==> config.mk <==
export PLATFORM = ihp-sg13g2
export DESIGN_NAME = board_level_data_frame_assembler
export DESIGN_NICKNAME = d
export VERILOG_FILES = /design/src/rtl/board_level_data_frame_assembler.sv
export SDC_FILE = /design/constraint.sdc
export NUM_CORES = 1
export LEC_CHECK = 0
export ABC_AREA = 1
export BUFFER_PORTS_ARGS = -buffer_cell sg13g2_buf_4
export CORE_MARGIN = 20
export CORE_UTILIZATION = 40
export CTS_BUF_LIST = sg13g2_buf_8
export DETAILED_ROUTE_END_ITERATION = 8
export PLACE_DENSITY = 0.69
export REMOVE_ABC_BUFFERS = 1
export SLEW_MARGIN = 30
export SYNTH_ARGS = -nofsm -noshare
export SYNTH_HDL_FRONTEND = slang
export SYNTH_SLANG_ARGS = --single-unit
==> constraint.sdc <==
create_clock -name clk -period 3.2 [get_ports clk]
set_input_delay 0.64 -clock clk [delete_from_list [all_inputs] [get_ports clk]]
set_output_delay 0.64 -clock clk [all_outputs]
set_load 0.02 [all_outputs]
==> src/rtl/board_level_data_frame_assembler.sv <==
// ----------------------------------------------------------------------------
// board_level_data_frame_assembler
//
// Packs the 6-bit symbol stream from the board-level physical decoder into
// an 8-bit byte stream with first/last markers. Reports frame completion,
// byte length and error status to the link layer. There is no backpressure.
// The block produces at most one byte per cycle. All outputs are registered.
//
// Ports:
//   clk           system clock
//   rst           synchronous reset, active-high
//   frame_start   start code received (qualified by sym_valid)
//   frame_end     end code received (qualified by sym_valid)
//   sym_data      decoded 6-bit symbol
//   sym_valid     sym_data/frame_start/frame_end valid this cycle
//   out_data      payload byte
//   out_valid     out_data valid, one-cycle strobe per byte
//   out_first     first byte of frame (qualified by out_valid)
//   out_last      final byte of frame (qualified by out_valid)
//   frame_done    one-cycle pulse at frame close
//   frame_error   frame closed abnormally (qualified by frame_done)
//   error_code    00 none, 01 misaligned end, 10 overflow, 11 nested start
//   frame_length  bytes emitted in the closed frame, held until next close
// ----------------------------------------------------------------------------
module board_level_data_frame_assembler #(
    parameter int MAX_FRAME_BYTES = 1024,
    parameter int LEN_WIDTH       = 11
) (
    input  logic                 clk,
    input  logic                 rst,
    input  logic                 frame_start,
    input  logic                 frame_end,
    input  logic [5:0]           sym_data,
    input  logic                 sym_valid,
    output logic [7:0]           out_data,
    output logic                 out_valid,
    output logic                 out_first,
    output logic                 out_last,
    output logic                 frame_done,
    output logic                 frame_error,
    output logic [1:0]           error_code,
    output logic [LEN_WIDTH-1:0] frame_length
);

    typedef enum logic [1:0] {
        ST_IDLE    = 2'd0,
        ST_RECV    = 2'd1,
        ST_DISCARD = 2'd2
    } state_e;

    localparam logic [1:0] ERR_NONE     = 2'b00;
    localparam logic [1:0] ERR_MISALIGN = 2'b01;
    localparam logic [1:0] ERR_OVERFLOW = 2'b10;
    localparam logic [1:0] ERR_NESTED   = 2'b11;

    localparam logic [LEN_WIDTH-1:0] MAX_COUNT = LEN_WIDTH'(MAX_FRAME_BYTES);

    state_e               state_q, state_d;
    logic [1:0]           phase_q, phase_d;
    logic [5:0]           acc_q, acc_d;
    logic [7:0]           hold_q, hold_d;
    logic                 hold_valid_q, hold_valid_d;
    logic                 first_pending_q, first_pending_d;
    logic [LEN_WIDTH-1:0] count_q, count_d;

    logic [7:0]           out_data_q, out_data_d;
    logic                 out_valid_q, out_valid_d;
    logic                 out_first_q, out_first_d;
    logic                 out_last_q, out_last_d;
    logic                 frame_done_q, frame_done_d;
    logic                 frame_error_q, frame_error_d;
    logic [1:0]           error_code_q, error_code_d;
    logic [LEN_WIDTH-1:0] frame_length_q, frame_length_d;

    logic                 is_start, is_end, is_data;
    logic [7:0]           packed_byte;

    // START wins if both flags arrive together: opening a frame is the safer
    // interpretation for a corrupted control symbol.
    assign is_start = sym_valid & frame_start;
    assign is_end   = sym_valid & frame_end & ~frame_start;
    assign is_data  = sym_valid & ~frame_start & ~frame_end;

    // MSB-first concatenation: acc holds the previous symbol, and the phase
    // selects how many of its bits are still unsent.
    always_comb begin
        // NOTE: every combinational output gets a default before the case, so
        // no path leaves it unassigned and no latch is inferred.
        packed_byte = 8'h00;
        case (phase_q)
            2'd1:    packed_byte = {acc_q[5:0], sym_data[5:4]};
            2'd2:    packed_byte = {acc_q[3:0], sym_data[5:2]};
            2'd3:    packed_byte = {acc_q[1:0], sym_data[5:0]};
            default: packed_byte = 8'h00;
        endcase
    end

    always_comb begin
        logic       close_frame;
        logic [1:0] close_code;
        logic       open_frame;

        state_d         = state_q;
        phase_d         = phase_q;
        acc_d           = acc_q;
        hold_d          = hold_q;
        hold_valid_d    = hold_valid_q;
        first_pending_d = first_pending_q;
        count_d         = count_q;
        out_data_d      = out_data_q;
        out_valid_d     = 1'b0;
        out_first_d     = 1'b0;
        out_last_d      = 1'b0;
        frame_done_d    = 1'b0;
        frame_error_d   = 1'b0;
        error_code_d    = ERR_NONE;
        frame_length_d  = frame_length_q;
        close_frame     = 1'b0;
        close_code      = ERR_NONE;
        open_frame      = 1'b0;

        case (state_q)
            ST_IDLE: begin
                if (is_start) open_frame = 1'b1;
            end
            ST_RECV: begin
                if (is_start) begin
                    close_frame = 1'b1;
                    close_code  = ERR_NESTED;
                    open_frame  = 1'b1;
                end else if (is_end) begin
                    close_frame = 1'b1;
                    close_code  = (phase_q == 2'd0) ? ERR_NONE : ERR_MISALIGN;
                    state_d     = ST_IDLE;
                end else if (is_data) begin
                    acc_d   = sym_data;
                    phase_d = phase_q + 2'd1;
                    if (phase_q != 2'd0) begin
                        if (count_q == MAX_COUNT) begin
                            // The byte that would exceed the limit is dropped.
                            // The frame closes on the byte already held.
                            close_frame = 1'b1;
                            close_code  = ERR_OVERFLOW;
                            state_d     = ST_DISCARD;
                        end else begin
                            // The new byte replaces the held one, and the
                            // held byte leaves. It is not last, because
                            // another byte follows it.
                            hold_d       = packed_byte;
                            hold_valid_d = 1'b1;
                            count_d      = count_q + LEN_WIDTH'(1);
                            if (hold_valid_q) begin
                                out_valid_d     = 1'b1;
                                out_data_d      = hold_q;
                                out_first_d     = first_pending_q;
                                first_pending_d = 1'b0;
                            end
                        end
                    end
                end
            end
            ST_DISCARD: begin
                if (is_start)    open_frame = 1'b1;
                else if (is_end) state_d    = ST_IDLE;
            end
            default: state_d = ST_IDLE;
        endcase

        if (close_frame) begin
            if (hold_valid_q) begin
                out_valid_d = 1'b1;
                out_data_d  = hold_q;
                out_first_d = first_pending_q;
                out_last_d  = 1'b1;
            end
            hold_valid_d   = 1'b0;
            frame_done_d   = 1'b1;
            frame_error_d  = (close_code != ERR_NONE);
            error_code_d   = close_code;
            frame_length_d = count_q;
        end

        if (open_frame) begin
            state_d         = ST_RECV;
            phase_d         = 2'd0;
            count_d         = '0;
            hold_valid_d    = 1'b0;
            first_pending_d = 1'b1;
        end
    end

    always_ff @(posedge clk) begin
        // NOTE: sequential state uses non-blocking assignments only, so every
        // register samples the pre-edge value of every other register.
        if (rst) begin
            state_q         <= ST_IDLE;
            phase_q         <= 2'd0;
            acc_q           <= '0;
            hold_q          <= '0;
            hold_valid_q    <= 1'b0;
            first_pending_q <= 1'b0;
            count_q         <= '0;
            out_data_q      <= '0;
            out_valid_q     <= 1'b0;
            out_first_q     <= 1'b0;
            out_last_q      <= 1'b0;
            frame_done_q    <= 1'b0;
            frame_error_q   <= 1'b0;
            error_code_q    <= ERR_NONE;
            frame_length_q  <= '0;
        end else begin
            state_q         <= state_d;
            phase_q         <= phase_d;
            acc_q           <= acc_d;
            hold_q          <= hold_d;
            hold_valid_q    <= hold_valid_d;
            first_pending_q <= first_pending_d;
            count_q         <= count_d;
            out_data_q      <= out_data_d;
            out_valid_q     <= out_valid_d;
            out_first_q     <= out_first_d;
            out_last_q      <= out_last_d;
            frame_done_q    <= frame_done_d;
            frame_error_q   <= frame_error_d;
            error_code_q    <= error_code_d;
            frame_length_q  <= frame_length_d;
        end
    end

    assign out_data     = out_data_q;
    assign out_valid    = out_valid_q;
    assign out_first    = out_first_q;
    assign out_last     = out_last_q;
    assign frame_done   = frame_done_q;
    assign frame_error  = frame_error_q;
    assign error_code   = error_code_q;
    assign frame_length = frame_length_q;

endmodule

=== Yosys cells after proc, flatten, opt, wreduce, memory -nomap -nowiden ===
Index checks and enable logic that the tools add are counted.

* Register bits: 57
* Bits of input ports: 11
* Output and inout bits: 26

* $add $sub $neg: 2
* Eq/ne operators: 22
* Multiplexer cells: 61
* Bitwise operators: 12
* Reduce and logical (&&, ||, !) cells: 17

{| class="wikitable"
|+ Operators by type and width
! kind !! number
|-
| $mux 8 || 9
|-
| $mux 1 || 37
|-
| $mux 2 || 13
|-
| $pmux 8 s3 || 1
|-
| $reduce_and 7->1 || 3
|-
| $ne 3x3->1 const B || 6
|-
| $ne 4x4->1 const B || 3
|-
| $reduce_bool 2->1 || 6
|-
| $add 11x1->11 const B || 1
|-
| $eq 11x11->1 const B || 1
|-
| $ne 2x2->1 const B || 4
|-
| $not 1->1 || 7
|-
| $eq 2x2->1 const B || 3
|-
| $ne 2x1->1 const B || 3
|-
| $pmux 2 s3 || 1
|-
| $reduce_and 6->1 || 1
|-
| $reduce_or 3->1 || 2
|-
| $and 1x1->1 || 5
|-
| $eq 2x1->1 const B || 2
|-
| $logic_not 2->1 || 2
|-
| $reduce_and 4->1 || 1
|-
| $reduce_or 2->1 || 2
|-
| $add 2x1->2 const B || 1
|}

=== Depth between registers and ports, before layout ===
Gate-level depths: netlist (run 1).

* Depth after elaboration: 9
* Depth in mapped cells: 11
* Depth with buffers taken out: 10

=== Worst setup path after synthesis (run 1) ===
No wires, ideal clock.

* Path type: input to register
* From: input port frame_start
* To: register count_q[8]
* Setup time: 0.124 ns
* Data arrival time: 1.435 ns
* Data required time: 3.076 ns
* Path slack: 1.641 ns
* Cell stages on the path: 8
* Buffers on the path: 0
* Path through: nand2b_1 nor3_2 nand2_2 nor2b_2 nand2_2 nor2_2 xnor2_1 nor2_1

* Word-level cells in the longest chain between the ends: 4
* Elaborated cells between the ends (all ways): 11
* Those cells by class: 2 x mux; 7 x bitwise; 2 x reduce/logical

{| class="wikitable"
|+ Ends and longest elaborated chain
! element !! line !! source
|-
| from (decl) || 31 || <nowiki>input logic frame_start,</nowiki>
|-
| $not 1->1 or $and 1x1->1 (tied branches) || 81, 82, 80 ||
|-
| $and 1x1->1, or another cell as far along (2 in a row) || 82 || <nowiki>assign is_data = sym_valid & ~frame_start & ~frame_end;</nowiki>
|-
| $reduce_and 6->1 (no line) or $reduce_or 2->1 (tied branches) || - ||
|-
| to (signal assigned) || 218 || <nowiki>count_q <= count_d;</nowiki>
|-
| to (decl) || 64 || <nowiki>logic [LEN_WIDTH-1:0] count_q, count_d;</nowiki>
|}

Parallel ways exist; a longest one is shown, timed or not.
A chain may end at the register's enable or synchronous reset.

=== Final worst setup path (run 1) ===
* From: input port frame_start
* To: register frame_length_q[3] (netlist: frame_length[3])

* Word-level cells in the longest chain between the ends: 7
* Elaborated cells between the ends (all ways): 9
* Those cells by class: 4 x mux; 5 x bitwise

{| class="wikitable"
|+ Ends and longest elaborated chain
! element !! line !! source
|-
| $not 1->1 || 81, 82 ||
|-
| $and 1x1->1 (2 in a row) || 82 ||
|-
| $mux 1 || 135 || <nowiki>end else if (is_data) begin</nowiki>
|-
| $mux 1 || 131 || <nowiki>end else if (is_end) begin</nowiki>
|-
| $mux 1 (*) || 127 || <nowiki>if (is_start) begin</nowiki>
|-
| $mux 1 (*) || 122 || <nowiki>case (state_q)</nowiki>
|-
| to (signal assigned) || 226 || <nowiki>frame_length_q <= frame_length_d;</nowiki>
|-
| to (decl) || 73 || <nowiki>logic [LEN_WIDTH-1:0] frame_length_q, frame_length_d;</nowiki>
|}

Mark *: on every way between the ends. The rest lies on a longest branch, timed or not.

==> results of run 1 <==
[power by group]
part	internal [W]	total [W]	switching, W
clock	0.000391	0.000600	0.000209
sequential	0.000979	0.000984	0.00000460
combinational	0.0000208	0.0000562	0.0000354
[cells in the final DEF, fill, tap and decap left out, types with 2 or more instances in the layout]
| cell type | instances |
|---|---|
| buf_1 | 18 |
| nand2b_1 | 3 |
| xnor2_1 | 2 |
| a21o_1 | 2 |
| inv_1 | 53 |
| inv_4 | 2 |
| a221oi_1 | 8 |
| nor2_1 | 29 |
| buf_8 | 17 |
| nand3_1 | 23 |
| nor3_1 | 12 |
| a21oi_1 | 37 |
| nand2_1 | 30 |
| nor3_2 | 2 |
| dfrbpq_1 | 57 |
| nand2_2 | 6 |
| nor2_2 | 3 |
| a22oi_1 | 2 |
| buf_4 | 36 |
| tiehi | 57 |
| nor2b_1 | 13 |
| o21ai_1 | 26 |
[sequential cells by signal, summed over array words and instances (netlist names)]
register         cells
first_pending_q      1
hold_q               8
frame_length        11
frame_error          1
acc_q                6
out_valid            1
error_code           2
hold_valid_q         1
out_first            1
phase_q              2
out_data             8
state_q              2
count_q             11
frame_done           1
out_last             1
[metrics by stage]
step,hold WS [ps],instance area [µm²]
after floorplan,252.4,5305
after global placement,265.2,5958
after detailed placement,276.3,5958
after CTS,284.5,6398
after global routing,294.2,6398
final,277.3,6398
[worst max-delay path: cells and delay by family]
kind	cells	cell delay (ps)
simple gates	4	540
buf+inv	3	430
compound gates	2	160
[metal layers]
metal / wire length [µm] / part of all wire / vias up
Metal1: - / - / 1278
Metal2: 4379 / 0.51 / 1008
Metal3: 4013 / 0.47 / 27
Metal4: 155 / 0.018 / 0
Metal5: 0 / 0 / -
[cell families after synthesis]
group	after synthesis	share of synthesized area
other	1	0.001457
buffers and inverters	58	0.07104
AND/OR/NAND/NOR	125	0.2135
XOR/XNOR	2	0.005829
AO/OA/AOI/OAI	75	0.1475
flip-flops	57	0.5607
[cell type report]
class | count | area, µm²
inverter | 48 | 272.2
clock buffer | 17 | 401.0
tie | 57 | 413.7
clock inverter | 7 | 38.10
timing repair buffer | 54 | 653.2
fill | 697 | 5389
sequential | 57 | 2792
multi-input combinational | 202 | 1827
[worst max-delay path by stage]
| stage | startpoint | to | slack (ps) | depth (start not counted) |
|---|---|---|---|---|
| after floorplan | frame_start | out_data[0] | 1340 | 8 |
| after global placement | frame_start | frame_length[5] | 1400 | 9 |
| after detailed placement | frame_start | frame_length[3] | 1300 | 9 |
| after CTS | frame_start | frame_length[3] | 1530 | 9 |
| after global routing | frame_start | frame_length[4] | 1410 | 9 |
| final | frame_start | frame_length[3] | 1520 | 9 |
==> summary.txt, run 1 <==
GRT
  – Routing usage on Metal4: 0
  – Metal3 Usage GRT: 0.08775
  – Largest net degree at the start of global routing: 17
  – Initial antenna violation count: 0
  – GR Util Metal2: 0.1364
  – Grt total ovfl: 0
  – GRT Overall Usage: 0.05461
  – Busiest grt layer: Metal2
  – First-pass GRT wire length: 14330 µm
  – Vias in the first global route: 2458

Critical path
  – Crit path max fanout: 8
  – Startpoint types: input port
  – CP peak stage delay: 190 ps
  – Crit-path cells: buf_4, nand2b_1, nor3_2, nand2_1, nand3_1, buf_1, buf_1, o21ai_1, a21oi_1
  – FF-to-FF End: frame_length[3]
  – Crit path capture type: register
  – Reg2Reg Depth: 10
  – Crit-path slowest cell: buf_1
  – CP Class: in -> reg
  – Req. time, crit path: 3290 ps
  – Reg2Reg Launch Point: state_q[0]
  – R2R setup slack: 1720 ps
  – Top cell by count, worst path: buf_1
  – CP Data Arrival Time: 1770 ps

Timing
  – Fmax: 0.5958 GHz
  – Max-fanout violation count: 1
  – Pin slew with the least headroom to its limit: 273.1 ps
  – Final critical-path share of the clock period: 0.5245
  – Final Hold Viols: 0
  – Worst Clk Skew: 2.411 ps
  – Rel. slew slack: 0.8911
  – Pins Over Slew Limit: 0
  – Setup violators final: 0
  – Post-route setup TNS: 0 ps
  – RSZ-0062 raised after global routing: no
  – Final min period: 1678 ps
  – Final setup margin: 1522 ps

Placed design
  – Placed Cells: 418
  – Post-Place Worst Slack: 1301 ps
  – Detailed Place HPWL: 6676 µm
  – I/O Buffers: 36
  – RePlAce Congestion: 0.5059

CTS
  – Post-CTS Repair Setup Buffers: 0
  – PostCTS Resize Cnt: 0
  – Reg clk slew, reported paths: 30 ps
  – Max clock buf depth: 2
  – Clock Sink Count: 57
  – Root Driver: buf_8
  – H-Tree Depth: 4
  – CTS tree: built
  – Clock Latency Late Sink: 220 ps
  – Total CTS buffers: 17
  – Hold-fix buffers, CTS: 0

Drt
  – Final ANT Viol Nets: 0
  – DRC: 0
  – Routed wire per std cell: 19.34 µm
  – Final WL: 8548 µm
  – Via Count: 2313
  – Initial DRC Count: 144
  – Drt first pass iters: 4
  – Via density: 5.233

Floorplan
  – Std cell rows: 28
  – Top-level port count: 37
  – Initial Util: 0.4226
  – Die H: 151.6 µm
  – Die X: 151.6 µm
  – Tap cell count: 0
  – Die Footprint: 22980 µm²
  – Core Footprint: 11790 µm²

Logic synthesis
  – Most instantiated cells after synthesis: 57 x dfrbpq_1, 46 x inv_1, 37 x a21oi_1
  – Yosys reg bits: 57
  – Main flop type after synthesis: dfrbpq_1
  – Largest area contributor in the netlist: dfrbpq_1
  – Avg Cell Area, Syn: 15.66 µm²
  – Synth Warn #: 1
  – Seq/Total Area, Yosys: 0.5607
  – Area share of the largest cell type after synthesis: 0.5607
  – Post-Synthesis Cells: 318
  – Netlist cell types: 25
  – Post-Synthesis Cell Area: 4981 µm²
  – Top post-synthesis cells by area: dfrbpq_1 56%, a21oi_1 6.7%, inv_1 5.0%
  – Most frequent cell after synthesis: dfrbpq_1

Power and ir drop
  – PD cells: 256.4 nW/µm²
  – P_leak: 364.3 nW
  – Max IR drop VDD: 2.651 mV
  – Tot Pwr: 0.001640 W

Cells and area
  – Non-Filler Instances: 442
  – Share of cells above drive strength 1: 0.1516
  – Number of antenna diodes: 0
  – Nets: 448
  – Final Core Density: 0.5428
  – P&R area growth vs syn: 28.45%

Status
  – Failing checks: fanout limit
  – Status: finished with violations

Min path
  – Hold Crit Class: reg -> reg
  – Hold Path End: out_first
  – Min-delay src: first_pending_q
  – Hold Path Depth: 2

Job
  – Max Cap Viol: 0
(Power assumes the default switching activity.)
==> inputs of run 2 (changes only) <==
Clock period 3.2 ns to 1.6 ns, I/O delays scaled along.
==> summary.txt, run 2 (synthesized netlist as in run 1, its figures left out) <==
Status
  – Status: finished with violations
  – Failing checks: fanout limit

Floorplan
  – Initial Util: 0.4226 (unchanged)
  – Std cell rows: 28 (unchanged)
  – Die H: 151.6 µm (unchanged)
  – Tap cell count: 0 (unchanged)
  – Core Footprint: 11790 µm² (unchanged)
  – Die Footprint: 22980 µm² (unchanged)
  – Die X: 151.6 µm (unchanged)
  – Top-level port count: 37 (unchanged)

Critical path
  – Crit path capture type: register
  – CP peak stage delay: 220 ps (+30 ps)
  – Crit-path cells: inv_4, nor2_2, nand2_2, nor3_2, nand2_1, nand3_1, buf_1, buf_1, o21ai_1, a21oi_1
  – Crit-path slowest cell: dfrbpq_1
  – CP Data Arrival Time: 1560 ps (-210 ps)
  – Reg2Reg Depth: 10 (unchanged)
  – Startpoint types: register
  – Top cell by count, worst path: buf_1
  – CP Class: reg -> reg
  – Req. time, crit path: 1700 ps (-1590 ps)
  – Crit path max fanout: 8 (unchanged)

CTS
  – Reg clk slew, reported paths: 30 ps (about the same)
  – Root Driver: buf_8
  – Post-CTS Repair Setup Buffers: 0 (unchanged)
  – Total CTS buffers: 17 (unchanged)
  – Clock Sink Count: 57 (unchanged)
  – PostCTS Resize Cnt: 0 (unchanged)
  – CTS tree: built
  – Clock Latency Late Sink: 220 ps (about the same)
  – H-Tree Depth: 4 (unchanged)
  – Hold-fix buffers, CTS: 0 (unchanged)
  – Max clock buf depth: 2 (unchanged)

Timing
  – Final critical-path share of the clock period: 0.9088
  – Post-route setup TNS: 0 ps (unchanged)
  – Max-fanout violation count: 1 (unchanged)
  – Setup violators final: 0 (unchanged)
  – RSZ-0062 raised after global routing: no
  – Final min period: 1454 ps
  – Final Hold Viols: 0 (unchanged)
  – Rel. slew slack: 0.8969 (+0.005827)
  – Worst Clk Skew: 4.386 ps (+1.975 ps)
  – Fmax: 0.6877 GHz
  – Final hold slack: 247.2 ps (-30.11 ps)
  – Pin slew with the least headroom to its limit: 258.5 ps (-14.61 ps)
  – Pins Over Slew Limit: 0 (unchanged)

Drt
  – Via Count: 2321 (+0.35%)
  – Metal2 Wirelength: 4654 µm (+6.3%)
  – Drt first pass iters: 4 (unchanged)
  – Metal3 Wirelength: 3945 µm (-1.7%)
  – DRC: 0 (unchanged)
  – Final ANT Viol Nets: 0 (unchanged)
  – Final WL: 8686 µm (+1.6%)
  – Routed wire per std cell: 19.39 µm (+0.25%)
  – Via density: 5.181 (-1.0%)
  – Top Metal Used: Metal5
  – Detail Route Metal4 WL: 83 µm (-46%)
  – Initial DRC Count: 119 (-17%)

GRT
  – Grt total ovfl: 0 (unchanged)
  – Largest net degree at the start of global routing: 17 (unchanged)
  – GRT Overall Usage: 0.05560 (+0.0009836)
  – First-pass GRT wire length: 14510 µm (+1.3%)
  – Vias in the first global route: 2457 (-0.041%)
  – Initial antenna violation count: 0 (unchanged)

Power and ir drop
  – P_leak: 363.8 nW (-0.14%)
  – Max IR drop VDD: 20.07 mV (+660%)
  – PD cells: 510.7 nW/µm² (+99%)
  – Tot Pwr: 0.003290 W (+100%)

Job
  – Max Cap Viol: 0 (unchanged)

Cells and area
  – Commonest cells after routing, fill and taps aside: 57 x dfrbpq_1, 57 x tiehi, 53 x inv_1, 37 x a21oi_1, 36 x buf_4
  – Final Core Density: 0.5465 (+0.003694)
  – Nets: 454 (+1.3%)
  – Share of cells above drive strength 1: 0.1496 (-0.002030)
  – Final instance area: 6441 µm² (+0.68%)
  – Number of antenna diodes: 0 (unchanged)
  – P&R area growth vs syn: 29.33%

Placed design
  – Detailed Place HPWL: 6817 µm (+2.1%)
  – RePlAce Congestion: 0.5048 (-0.22%)
  – I/O Buffers: 36 (unchanged)
  – Placed Area: 6002 µm² (+0.73%)

Min path
  – Hold Crit Class: in -> reg
  – Hold Path Depth: 2 (unchanged)
-- run 2: cell count changes in the layout (fill, tap and decap cells not counted), sizes merged --
cell  delta
buf      +6
-- run 2: path summary, 6_finish.rpt --
path,startpoint,endpoint,slack [ps]
max,state_q[0],frame_length[7],150
min,rst,state_q[0],250
max reg2reg,state_q[0],frame_length[7],150
min reg2reg,first_pending_q,out_first,270
-- run 2: power breakdown --
group	internal (W)	total [W]	switching, W
registers	0.00196	0.00197	0.00000910
clock network	0.000783	0.00121	0.000425
logic	0.0000418	0.000115	0.0000730
-- run 2: critical path: cells and delay by family, from the launching register on --
| kind | cells | cell delay (ps) |
|---|---|---|
| AND/OR/NAND/NOR | 5 | 540 |
| buffers and inverters | 3 | 400 |
| flip-flops | 1 | 220 |
| AO/OA/AOI/OAI | 2 | 160 |
-- run 2: through the flow --
| stage | worst slack (ps) | instances |
|---|---|---|
| after floorplan | 64.38 | 364 |
| after global placement | 144.3 | 424 |
| after detailed placement | 76.62 | 424 |
| after CTS | 157.5 | 448 |
| after global routing | 19.03 | 448 |
| final | 145.9 | 448 |
-- run 2: layout make-up --
type	instances	area, µm²
Clock inverter	7	38.10
Timing Repair Buffer	60	696.7
Multi-Input combinational cell	202	1827
Inverter	48	272.2
Clock buffer	17	401.0
Fill cell	686	5345
Tie cell	57	413.7
Sequential cell	57	2792
-- run 2: routing by layer --
layer,vias to the layer above,track usage
Metal1,1291,-
Metal2,1000,0.1415
Metal3,28,0.08730
Metal4,2,0
Metal5,-,0
==> inputs of run 3 (changes only) <==
Settings changed: CORE_MARGIN 20 to default, SKIP_LAST_GASP from default to 1.
==> summary.txt, run 3 (synthesized netlist as in run 1, its figures left out) <==
Timing
  – Fmax: 0.7150 GHz (+4.0%)
  – Final min period: 1399 ps (-55.60 ps)
  – Post-route setup TNS: 0 ps (unchanged)
  – Worst Clk Skew: 3.279 ps (-1.106 ps)
  – Final critical-path share of the clock period: 0.8741 (-0.03475)
  – RSZ-0062 raised after global routing: no
  – Rel. slew slack: 0.8885 (-0.008344)
  – Pin slew with the least headroom to its limit: 279.5 ps (+20.92 ps)
  – Pins Over Slew Limit: 0 (unchanged)
  – Max-fanout violation count: 1 (unchanged)
  – Final Hold Viols: 0 (unchanged)
  – Setup violators final: 0 (unchanged)

CTS
  – Clock Sink Count: 57 (unchanged)
  – Clock Latency Late Sink: 220 ps (about the same)
  – CTS tree: built
  – Reg clk slew, reported paths: 30 ps (about the same)
  – Hold-fix buffers, CTS: 0 (unchanged)
  – Max clock buf depth: 2 (unchanged)
  – PostCTS Resize Cnt: 0 (unchanged)
  – Root Driver: buf_8
  – Total CTS buffers: 17 (unchanged)
  – H-Tree Depth: 4 (unchanged)
  – Post-CTS Repair Setup Buffers: 0 (unchanged)

Placed design
  – I/O Buffers: 36 (unchanged)
  – RePlAce Congestion: 0.4535 (-10%)
  – Detailed Place HPWL: 6328 µm (-7.2%)

Status
  – Status: finished with violations
  – Failing checks: fanout limit

Drt
  – Via Count: 2282 (-1.7%)
  – Drt first pass iters: 4 (unchanged)
  – Metal2 Wirelength: 4460 µm (-4.2%)
  – DRC: 0 (unchanged)
  – Final ANT Viol Nets: 0 (unchanged)
  – Top Metal Used: Metal4
  – Via density: 5.105 (-1.5%)
  – Metal3 Wirelength: 3636 µm (-7.8%)
  – Final WL: 8203 µm (-5.6%)
  – Detail Route Metal4 WL: 107 µm (+29%)
  – Initial DRC Count: 139 (+17%)
  – Routed wire per std cell: 18.35 µm (-5.3%)

Cells and area
  – Multi-input gate area: 1827 µm² (unchanged)
  – Nets: 453 (-0.22%)
  – P&R area growth vs syn: 29.40% (about the same)
  – Commonest cells after routing, fill and taps aside: 57 x dfrbpq_1, 57 x tiehi, 53 x inv_1, 37 x a21oi_1, 37 x buf_4
  – # fillers: 701 (+2.2%)
  – Reg area: 2792 µm² (unchanged)
  – Number of antenna diodes: 0 (unchanged)
  – Final Core Density: 0.5302 (-0.01626)
  – Share of cells above drive strength 1: 0.1566 (+0.007046)

Critical path
  – Worst Setup SP: state_q[0]
  – Reg2Reg Launch Point: state_q[0]
  – FF-to-FF End: frame_length[6]
  – Reg2Reg Depth: 10 (unchanged)
  – CP Class: reg -> reg
  – Crit path max fanout: 8 (unchanged)
  – Req. time, crit path: 1700 ps (about the same)
  – R2R setup slack: 200 ps (+60 ps)
  – CP Data Arrival Time: 1490 ps (-70 ps)
  – CP endpoint: frame_length[6]
  – Startpoint types: register
  – Crit path capture type: register

Floorplan
  – Die Footprint: 21490 µm² (-6.5%)
  – Die X: 146.6 µm (-3.3%)
  – Core Footprint: 12150 µm² (+3.1%)
  – Initial Util: 0.4098 (-0.01281)
  – Die H: 146.6 µm (-3.3%)
  – Tap cell count: 0 (unchanged)
  – Top-level port count: 37 (unchanged)
  – Std cell rows: 29 (+3.6%)

GRT
  – Largest net degree at the start of global routing: 17 (unchanged)
  – Grt total ovfl: 0 (unchanged)
  – Initial antenna violation count: 0 (unchanged)
  – First-pass GRT wire length: 13700 µm (-5.6%)
  – GRT Overall Usage: 0.05698 (+0.001384)
  – Vias in the first global route: 2431 (-1.1%)

Min path
  – Hold Crit Class: in -> reg
  – Hold Path Depth: 2 (unchanged)

Power and ir drop
  – PD cells: 510.6 nW/µm² (about the same)
  – Tot Pwr: 0.003290 W (about the same)
  – Max IR drop VDD: 14.89 mV (-26%)
  – P_leak: 390.2 nW (+7.3%)

Job
  – Max Cap Viol: 0 (unchanged)
## run 3: worst min path at each step
stage	startpoint	to	slack [ps]
final	rst	state_q[0]	250
after CTS	rst	state_q[0]	240
after floorplan	first_pending_q	out_first	250
after global routing	rst	state_q[0]	230
after detailed placement	first_pending_q	out_first	270
after global placement	first_pending_q	out_first	270
## run 3: final cells by class
| class | instances | share of cell area |
|---|---|---|
| Sequential cell | 57 | 0.4333 |
| Tie cell | 57 | 0.06419 |
| Inverter | 48 | 0.04223 |
| Clock buffer | 17 | 0.06222 |
| Multi-Input combinational cell | 202 | 0.2835 |
| Timing Repair Buffer | 59 | 0.1087 |
| Clock inverter | 7 | 0.005912 |
## run 3: worst max-delay path, stage by stage (launching register included)
cell and delay [ps]:
dfrbpq_1 220, inv_4 40, nor2_2 110, nand2_2 100, nor3_2 150, nand2_1 110
nand3_1 80, buf_2 140, buf_1 170, o21ai_1 90, a21oi_1 70
## run 3: power breakdown
part	switching, W	internal, W
combinational	0.0000705	0.0000426
clock	0.000427	0.000783
sequential	0.00000893	0.00196
total	0.000507	0.00278
## run 3: per-layer routing
| layer | GRT usage | up-vias |
|---|---|---|
| Metal1 | - | 1290 |
| Metal2 | 0.1442 | 971 |
| Metal3 | 0.09015 | 21 |
| Metal4 | 0 | 0 |
| Metal5 | 0 | - |
## run 3: through the flow
step,area [µm²],hold WS (ps),setup slack [ps],cells
after floorplan,5305,252.4,64.38,364
after global placement,6006,265.7,140.0,423
after detailed placement,6006,270.2,70.84,423
after CTS,6445,235.0,193.0,447
after global routing,6445,232.6,42.17,447
final,6445,247.9,201.5,447
